<file path="src/rtl/reaction_timer_if.sv">
// reaction_timer_if: player inputs and score/lamp outputs of the reaction timer
interface reaction_timer_if;
  logic       Start;
  logic       React;
  logic [3:0] S;
  logic [3:0] tS;
  logic [3:0] hS;
  logic [3:0] mS;
  logic       En_update;
  logic       Go;
  logic       Early;
  logic       Timeout;
  modport master (output Start, React, input S, tS, hS, mS, En_update, Go, Early, Timeout);
  modport slave  (input Start, React, output S, tS, hS, mS, En_update, Go, Early, Timeout);
endinterface

</file>
<file path="src/rtl/reaction_timer.sv">
// reaction_timer: round controller with pseudo-random GO delay and BCD millisecond timer
module reaction_timer #(
  parameter int TICK_DIV     = 50000,
  parameter int MIN_DELAY_MS = 1000
) (
  input logic            Clk,
  input logic            Rst,
  reaction_timer_if.slave bus
);
  localparam int PW = $clog2(TICK_DIV);
  typedef enum logic [1:0] {IDLE, WAIT, TIMING, DONE} state_t;
  state_t        state;
  logic [15:0]   lfsr;
  logic [PW-1:0] presc;
  logic [13:0]   delay;
  logic          tick, m9, h9, t9, s9;
  assign tick = presc == PW'(TICK_DIV - 1);
  assign m9   = bus.mS == 4'd9;
  assign h9   = bus.hS == 4'd9;
  assign t9   = bus.tS == 4'd9;
  assign s9   = bus.S == 4'd9;
  always_ff @(posedge Clk or posedge Rst)
    if (Rst) begin
      state         <= IDLE;
      lfsr          <= 16'hACE1;
      presc         <= '0;
      delay         <= '0;
      bus.S         <= '0;
      bus.tS        <= '0;
      bus.hS        <= '0;
      bus.mS        <= '0;
      bus.En_update <= 1'b0;
      bus.Go        <= 1'b0;
      bus.Early     <= 1'b0;
      bus.Timeout   <= 1'b0;
    end else begin
      lfsr          <= {lfsr[14:0], lfsr[15] ^ lfsr[13] ^ lfsr[12] ^ lfsr[10]};
      presc         <= tick ? '0 : presc + 1'b1;
      bus.En_update <= 1'b0;
      case (state)
        IDLE, DONE:
          if (bus.Start) begin
            state       <= WAIT;
            delay       <= 14'(MIN_DELAY_MS) + 14'(lfsr[10:0]);
            presc       <= '0;
            bus.S       <= '0;
            bus.tS      <= '0;
            bus.hS      <= '0;
            bus.mS      <= '0;
            bus.Early   <= 1'b0;
            bus.Timeout <= 1'b0;
          end
        WAIT:
          if (bus.React) begin
            state     <= DONE;
            bus.Early <= 1'b1;
          end else if (tick) begin
            delay <= delay - 1'b1;
            if (delay == 14'd1) begin
              state  <= TIMING;
              bus.Go <= 1'b1;
              presc  <= '0;
            end
          end
        TIMING:
          // a React at 0000 would report the tracker's empty code, so it counts as a false start
          if (bus.React) begin
            state  <= DONE;
            bus.Go <= 1'b0;
            if ({bus.S, bus.tS, bus.hS, bus.mS} == 16'h0000) bus.Early <= 1'b1;
            else bus.En_update <= 1'b1;
          end else if (tick) begin
            if (s9 && t9 && h9 && m9) begin
              state       <= DONE;
              bus.Go      <= 1'b0;
              bus.Timeout <= 1'b1;
            end else begin
              bus.mS <= m9 ? 4'd0 : bus.mS + 4'd1;
              bus.hS <= m9 ? (h9 ? 4'd0 : bus.hS + 4'd1) : bus.hS;
              bus.tS <= (m9 && h9) ? (t9 ? 4'd0 : bus.tS + 4'd1) : bus.tS;
              bus.S  <= (m9 && h9 && t9) ? bus.S + 4'd1 : bus.S;
            end
          end
        default: state <= IDLE;
      endcase
    end
endmodule
</file>
<file path="src/flat_wrapper.sv">
// flat-port wrapper written by rule: the top's interface ports become plain ports
module reaction_timer_flat 
#(
  parameter int TICK_DIV     = 50000,
  parameter int MIN_DELAY_MS = 1000
)
  (Clk, Rst, bus_Start, bus_React, bus_S, bus_tS, bus_hS, bus_mS, bus_En_update, bus_Go, bus_Early, bus_Timeout);
  reaction_timer_if bus_i ();
  input logic Clk;
  input logic Rst;
  input wire logic [$bits(bus_i.Start)-1:0] bus_Start;
  input wire logic [$bits(bus_i.React)-1:0] bus_React;
  output wire logic [$bits(bus_i.S)-1:0] bus_S;
  output wire logic [$bits(bus_i.tS)-1:0] bus_tS;
  output wire logic [$bits(bus_i.hS)-1:0] bus_hS;
  output wire logic [$bits(bus_i.mS)-1:0] bus_mS;
  output wire logic [$bits(bus_i.En_update)-1:0] bus_En_update;
  output wire logic [$bits(bus_i.Go)-1:0] bus_Go;
  output wire logic [$bits(bus_i.Early)-1:0] bus_Early;
  output wire logic [$bits(bus_i.Timeout)-1:0] bus_Timeout;
  assign bus_i.Start = bus_Start;
  assign bus_i.React = bus_React;
  assign bus_S = bus_i.S;
  assign bus_tS = bus_i.tS;
  assign bus_hS = bus_i.hS;
  assign bus_mS = bus_i.mS;
  assign bus_En_update = bus_i.En_update;
  assign bus_Go = bus_i.Go;
  assign bus_Early = bus_i.Early;
  assign bus_Timeout = bus_i.Timeout;
  reaction_timer #(.TICK_DIV(TICK_DIV), .MIN_DELAY_MS(MIN_DELAY_MS)) u_core (.Clk(Clk), .Rst(Rst), .bus(bus_i));
endmodule
</file>
<file path="config.mk">
export PLATFORM = ihp-sg13g2
export DESIGN_NAME = reaction_timer_flat
export DESIGN_NICKNAME = d
export VERILOG_FILES = /design/src/rtl/reaction_timer_if.sv /design/src/rtl/reaction_timer.sv /design/src/flat_wrapper.sv
export SDC_FILE = /design/constraint.sdc
export NUM_CORES = 1
export LEC_CHECK = 0
export BUFFER_PORTS_ARGS = -buffer_cell sg13g2_buf_2
export CAP_MARGIN = 20
export CORE_UTILIZATION = 61
export CTS_CLUSTER_SIZE = 6
export DETAILED_ROUTE_END_ITERATION = 6
export GPL_TIMING_DRIVEN = 0
export PLACE_DENSITY_LB_ADDON = 0.12
export SLEW_MARGIN = 20
export SYNTH_ARGS = -nofsm -noshare
export SYNTH_HDL_FRONTEND = slang
export SYNTH_SLANG_ARGS = --single-unit
</file>
<file path="constraint.sdc">
create_clock -name Clk -period 3.2 [get_ports Clk]
set_clock_uncertainty 0.1 [all_clocks]
set_input_delay 0.32 -clock Clk [delete_from_list [all_inputs] [get_ports Clk]]
set_output_delay 0.32 -clock Clk [all_outputs]
set_load 0.01 [all_outputs]
</file>
==> results of run 1 <==
==> synthesized netlist by cell type (all sizes together) <==
| cell | n |
|---|---|
| dfrbpq | 68 |
| nor2 | 54 |
| o21ai | 33 |
| a21oi | 29 |
| inv | 23 |
| nand2 | 21 |
| nand3 | 21 |
| buf | 16 |
| xnor2 | 13 |
| nand4 | 12 |
| nor4 | 11 |
| a21o | 10 |
| and2 | 10 |
| xor2 | 10 |
| nand2b | 9 |
| nor2b | 9 |
| mux2 | 8 |
| or3 | 8 |
| nor3 | 7 |
| or2 | 7 |
| and4 | 6 |
| nand3b | 4 |
| a22oi | 3 |
| and3 | 3 |
| or4 | 1 |
==> how the worst min path moves through the flow <==
stage	from	end	slack (ns)	cells past startpoint
floorplan	u_core.lfsr[1]	u_core.lfsr[2]	0.09	0
global placement	u_core.lfsr[1]	u_core.lfsr[2]	0.1	0
detailed placement	u_core.lfsr[1]	u_core.lfsr[2]	0.1	0
CTS	u_core.lfsr[1]	u_core.lfsr[2]	0.11	0
global route	u_core.lfsr[1]	u_core.lfsr[2]	0.11	0
finish	u_core.lfsr[1]	u_core.lfsr[2]	0.11	0
==> critical path, stage by stage, from the launching register on <==
cell	delay (ns)
dfrbpq_1	0.19
buf_8	0.08
buf_1	0.15
nand2b_1	0.11
buf_4	0.09
buf_1	0.18
and3_1	0.18
buf_8	0.08
buf_1	0.19
buf_2	0.17
buf_1	0.19
buf_1	0.13
buf_1	0.16
nor2_1	0.08
==> sequential cells by signal, indices dropped and copies added, names as in the netlist <==
| register | cells |
|---|---|
| u_core.state | 2 |
| u_core.presc | 16 |
| u_core.bus.mS | 4 |
| u_core.bus.Timeout | 1 |
| u_core.bus.Early | 1 |
| u_core.delay | 14 |
| u_core.bus.En_update | 1 |
| u_core.bus.S | 4 |
| u_core.bus.Go | 1 |
| u_core.lfsr | 16 |
| u_core.bus.hS | 4 |
| u_core.bus.tS | 4 |
==> layout by cell type (no fill, tap or decap), types with 12 or more instances in the layout <==
cell / Yosys / final
nand4_1: 12 / 12
inv_1: 23 / 35
xnor2_1: 13 / 13
buf_2: 5 / 28
o21ai_1: 33 / 33
dfrbpq_1: 68 / 68
buf_1: 3 / 30
nor2_1: 52 / 52
a21oi_1: 25 / 25
nand3_1: 21 / 21
nand2_1: 21 / 21
buf_8: 5 / 21
==> layer usage <==
| metal | track usage | vias to the layer above | part of all wire |
|---|---|---|---|
| Metal5 | 0 | - | 0 |
| Metal4 | 0.000965 | 0 | 0.028 |
| Metal3 | 0.137 | 67 | 0.45 |
| Metal2 | 0.211 | 1391 | 0.52 |
| Metal1 | - | 1568 | - |
==> final cells by class <==
class                      instances  area share
clock inverter                    12     0.00872
clock buffer                      17      0.0523
inverter                          23      0.0167
multi-input combinational        289       0.393
sequential                        68       0.445
buffer                            16      0.0305
timing repair buffer              50      0.0540
==> report_power, final <==
group	switching [uW]	internal, uW
combinational	138	103
clock	243	388
sequential	54.7	1260
total	436	1750
==> cells by family (layout without fill, tap and decap cells) <==
family                 count (synthesis)  in the layout  share of synthesized area
XOR/XNOR                              23             23                     0.0503
AND/OR/NAND/NOR                      183            183                      0.260
multiplexers                           8              8                     0.0219
buffers and inverters                 39            118                     0.0534
AO/OA/AOI/OAI                         75             75                      0.112
flip-flops                            68             68                      0.502
==> through the flow <==
stage	cell area [um2]	util	power, uW	std cells
final	7490	0.708	2190	475
after global routing	7490	0.708	2280	475
after CTS	7490	0.708	2200	475
after detailed placement	7040	0.665	1570	446
after global placement	6840	0.646	1550	419
after floorplan	6630	-	1490	396
==> reports/metrics.cfg, run 1 <==
[clock_tree]
numCtsBuffers=17
insertion_delay_ns=0.33
cts_tree=built
post_cts_resized=0
htreeDepth=4
cts_root_buffer=buf_4
postCtsSetupBuffers=0
cts_sinks=68
clkTransAtPathRegs_ns=0.03
ctsHoldBuffers=0
cts_buffer_depth=2

[sta]
whs_ns=0.106
fanout_violations=1
rsz0062_at_grt=no
tightestPinTransition_ns=0.286
worst_slack_ns=1.01
setup_violations=0
finalCritPeriodShare=0.685
timing.fmax_mhz=456
min_period_ns=2.19
setup_tns_ns=0
hold_viol_final=0
drv_slew=0
maxSlewHeadroom=0.886

[setup_path]
reg2reg_to=u_core.presc[2]
r2r-start=u_core.state[1]
endpoint=u_core.presc[2]
r2r_cells=13
cp-startpoint=u_core.state[1]
crit_type=flop to flop
endpoint_kind=flop
startpoint_type=flop
reg2reg_slack_ns=1.01
arrival_ns=2.30
critPathRequiredTime_ns=3.31
cp_max_fo=8

[floorplanning]
start_util=0.627
coreArea_um2=10600
die_y_um=139
nWellTaps=0
rows=27
num_io_pins=24
die_x_um=139
dieArea_um2=19400

[global_routing]
grt_pass1_wl_um=18800
first_global_vias=3143
antenna_found_initial=0
grtUsageTotal=0.0848
grt-ovfl-total=0
grt_max_degree=17

[routing]
wl_metal4_um=315
first_iter_violations=255
drc=0
wl_um=11300
routed-wl-metal3_um=5100
wl_metal2_um=5900
vias=3026
viasPerCell=6.37
wire_per_inst_um=23.8
ant_nets=0
first_pass_iters=4

[synth]
synth_nets=400
ys_types=34
syn_area_um2=6630
ys_ff_latch=68
synthCells=396
netlist.area_leader.share=0.502
yosys.area.top_type=dfrbpq_1
synthTopCellsByArea=dfrbpq_1 (50%), nor2_1 (5.7%), o21ai_1 (4.5%)
avgSynthCellArea_um2=16.7
seq_area_frac_synth=0.502
yosysWarnings=1

[placed_design]
gp_congestion=0.445
io_buffers=23
place_hpwl_um=8390
pre_cts_ws_ns=0.997

[power]
vdd_drop_max_mv=4.84
power_per_cell_area_nw_per_um2=292
p_leak_uw=0.237

[run_status]
violations=max-fanout violations
status=finished, violations left

[layout]
diodes=0
drive_gt1_frac=0.143
fin_nets=469
multi_input_area_um2=2950
ff_latch_area_um2=3330
syn_to_final_growth_pct=13.0
filler_cell_count=502

[flow_run]
maxCapViolations=0

[worst_hold_path]
hp-class=flop to flop

Power figures use the tool's default switching activity.
==> run 2, diff against run 1 <==
--- a/config.mk
+++ b/config.mk
@@ -5,9 +5,10 @@
 export SDC_FILE = /design/constraint.sdc
 export NUM_CORES = 1
 export LEC_CHECK = 0
+export ABC_AREA = 1
 export BUFFER_PORTS_ARGS = -buffer_cell sg13g2_buf_2
 export CAP_MARGIN = 20
-export CORE_UTILIZATION = 61
+export CORE_UTILIZATION = 59
 export CTS_CLUSTER_SIZE = 6
 export DETAILED_ROUTE_END_ITERATION = 6
 export GPL_TIMING_DRIVEN = 0
==> constraint.sdc (replaced) <==
create_clock -name Clk -period 2.24 [get_ports Clk]
set_clock_uncertainty 0.1 [all_clocks]
set_input_delay 0.224 -clock Clk [delete_from_list [all_inputs] [get_ports Clk]]
set_output_delay 0.224 -clock Clk [all_outputs]
set_load 0.01 [all_outputs]
==> reports/metrics.cfg, run 2 <==
[power]
p_switching_uw=1050  ; was 436 uW
combPwrFrac=0.230  ; was 0.110
power_per_cell_area_nw_per_um2=576  ; was 292 nW/um2
clockPowerShare=0.229  ; was 0.288
p_sw_frac=0.270  ; was 0.199
p_int_uw=2850  ; was 1750 uW
p_leak_uw=0.224  ; was 0.237 uW
vdd_drop_max_mv=6.90  ; was 4.84 mV
p_seq_frac=0.540  ; was 0.602

[setup_path]
startpoint_type=flop  ; unchanged
critPathRequiredTime_ns=2.36  ; was 3.31 ns
cp_max_fo=8  ; unchanged
crit_path_top_delay_cell=nand4_1  ; was dfrbpq_1
crit_chain=nand2_2 -> nor3_2 -> nand4_1 -> o21ai_1 -> nand2_2 -> nor3_2 -> buf_1 -> a21oi_1 -> nor2b_1  ; was buf_8 -> buf_1 -> nand2b_1 -> buf_4 -> buf_1 -> and3_1 -> buf_8 -> buf_1 -> buf_2 -> buf_1 -> buf_1 -> buf_1 -> nor2_1
crit_type=flop to flop  ; unchanged
max_stage_delay_ns=0.30  ; was 0.19 ns
arrival_ns=2.01  ; was 2.30 ns
endpoint_kind=flop  ; unchanged

[sta]
min_period_ns=1.89  ; was 2.19 ns
drv_slew=0  ; unchanged
tightestPinTransition_ns=0.264  ; was 0.286 ns
finalCritPeriodShare=0.844  ; was 0.685
fanout_violations=1  ; unchanged
setup_tns_ns=0  ; unchanged
hold_viol_final=0  ; unchanged
maxSlewHeadroom=0.895  ; was 0.886
setup_violations=0  ; unchanged
rsz0062_at_grt=no  ; unchanged
timing.fmax_mhz=529  ; was 456 MHz

[synth]
yosys.area.top_type=dfrbpq_1  ; unchanged
synthTopCellsByArea=dfrbpq_1 (56%), nor2_1 (6.3%), nand2_1 (5.7%)  ; was dfrbpq_1 (50%), nor2_1 (5.7%), o21ai_1 (4.5%)
yosysWarnings=1  ; unchanged
syn_area_um2=5960  ; was 6630 um2
seq_area_frac_synth=0.559  ; was 0.502
netlist.area_leader.share=0.559  ; was 0.502
ys.flop_type=dfrbpq_1  ; unchanged
synthCells=390  ; was 396
synth_most_common_cell=dfrbpq_1  ; unchanged
synth_nets=394  ; was 400
avgSynthCellArea_um2=15.3  ; was 16.7 um2
ys_ff_latch=68  ; unchanged
ys_types=24  ; was 34
synthTopCellsByCount=dfrbpq_1 (68), inv_1 (62), nor2_1 (52), nand2_1 (47), o21ai_1 (31)  ; was dfrbpq_1 (68), nor2_1 (52), o21ai_1 (33), a21oi_1 (25), inv_1 (23)

[clock_tree]
ctsHoldBuffers=1  ; was 0
cts_sinks=68  ; unchanged
post_cts_resized=0  ; unchanged
cts_buffer_depth=2  ; unchanged
postCtsSetupBuffers=0  ; unchanged
cts_root_buffer=buf_4  ; unchanged
numCtsBuffers=17  ; unchanged
clkTransAtPathRegs_ns=0.03  ; about the same
htreeDepth=4  ; unchanged
cts_tree=built  ; unchanged
insertion_delay_ns=0.33  ; about the same

[worst_hold_path]
hp-class=flop to flop  ; unchanged

[placed_design]
place_hpwl_um=7500  ; was 8390 um
io_buffers=23  ; unchanged
gp_congestion=0.515  ; was 0.445

[floorplanning]
rows=26  ; was 27
coreArea_um2=9810  ; was 10600 um2
nWellTaps=0  ; unchanged
num_io_pins=24  ; unchanged
die_x_um=135  ; was 139 um
start_util=0.607  ; was 0.627
dieArea_um2=18400  ; was 19400 um2
die_y_um=135  ; was 139 um

[global_routing]
grt_max_degree=17  ; unchanged
grtUsageTotal=0.0821  ; was 0.0848
grt-ovfl-total=0  ; unchanged
grt_use_metal4=0.00206  ; was 0.000965
grt_pass1_wl_um=16600  ; was 18800 um
grt_use_metal3=0.125  ; was 0.137
first_global_vias=2803  ; was 3143
grt_use_metal2=0.212  ; was 0.211
antenna_found_initial=0  ; unchanged
globalRoute.busiestLayer=Metal2  ; unchanged

[layout]
fin_nets=455  ; was 469
syn_to_final_growth_pct=13.6  ; was 13.0%
diodes=0  ; unchanged
top_regs=u_core.lfsr x16, u_core.presc x16, u_core.delay x14  ; unchanged
postLayoutCoreUtil=0.690  ; was 0.708
drive_gt1_frac=0.106  ; was 0.143
layout_common_cells=inv_1 (74), dfrbpq_1 (68), nor2_1 (52)  ; was dfrbpq_1 (68), nor2_1 (52), inv_1 (35)
final_common_cell=inv_1  ; was dfrbpq_1

[routing]
ant_nets=0  ; unchanged
first_pass_iters=4  ; unchanged
first_iter_violations=195  ; was 255
wl_um=10100  ; was 11300 um
viasPerCell=6.03  ; was 6.37
vias=2781  ; was 3026
wire_per_inst_um=21.9  ; was 23.8 um
drc=0  ; unchanged

[run_status]
violations=max-fanout violations  ; unchanged
status=finished, violations left  ; unchanged

[flow_run]
maxCapViolations=0  ; unchanged

run 2: layout make-up:
cell class	instances	area, um2
Sequential cell	68	3330
Timing Repair Buffer	42	356
Multi-Input combinational cell	254	2250
Clock inverter	12	65.3
Clock buffer	17	392
Fill cell	491	3040
Buffer	5	36.3
Inverter	63	345
run 2: kinds of logic (layout without fill, tap and decap cells):
logic type / Yosys count / in the layout / share of synthesized area
simple gates: 185 / 185 / 0.264
flops: 68 / 68 / 0.559
buf+inv: 68 / 139 / 0.0639
xor+xnor: 7 / 7 / 0.0171
compound gates: 62 / 62 / 0.0962
run 2: power by group through the flow:
stage | logic, uW | clock network, uW | registers, uW
after global routing | 1020 | 964 | 2130
after floorplan | 595 | 0 | 2110
after detailed placement | 890 | 0 | 2120
after global placement | 830 | 0 | 2120
final | 898 | 895 | 2110
after CTS | 899 | 910 | 2110
run 2: critical path, delay by kind of cell (launching register included):
| family | cells | cell delay (ns) |
|---|---|---|
| and+or+nand+nor | 6 | 0.97 |
| AOI/OAI and AO/OA | 2 | 0.29 |
| DFF | 1 | 0.21 |
| buffers and inverters | 1 | 0.21 |
run 2: metrics by stage:
stage	instances	worst slack (ns)	hold WS, ns	instance area [um2]	total power [uW]
6_report	461	0.349	0.106	6770	3900
5_1_grt	461	0.167	0.121	6770	4110
4_1_cts	461	0.341	0.109	6770	3920
3_5_place_dp	431	0.447	0.0973	6300	3010
3_3_place_gp	413	0.0626	0.0995	6170	2950
2_1_floorplan	390	0.520	0.0946	5960	2700
run 2: layer usage:
layer   vias to the layer above  wire [um]
Metal1                     1453          -
Metal2                     1241       5370
Metal3                       84       4220
Metal4                        3        492
Metal5                        -         21
run 2: worst paths after layout:
check	startpoint	end	slack (ns)	cells past startpoint
max	u_core.presc[0]	u_core.bus.tS[2]	0.35	9
min	u_core.lfsr[1]	u_core.lfsr[2]	0.11	0
max reg2reg	u_core.presc[0]	u_core.bus.tS[2]	0.35	9
min reg2reg	u_core.lfsr[1]	u_core.lfsr[2]	0.11	0
max in group asynchronous	Rst	u_core.presc[9]	1.28	5
min in group asynchronous	Rst	u_core.lfsr[9]	0.18	3
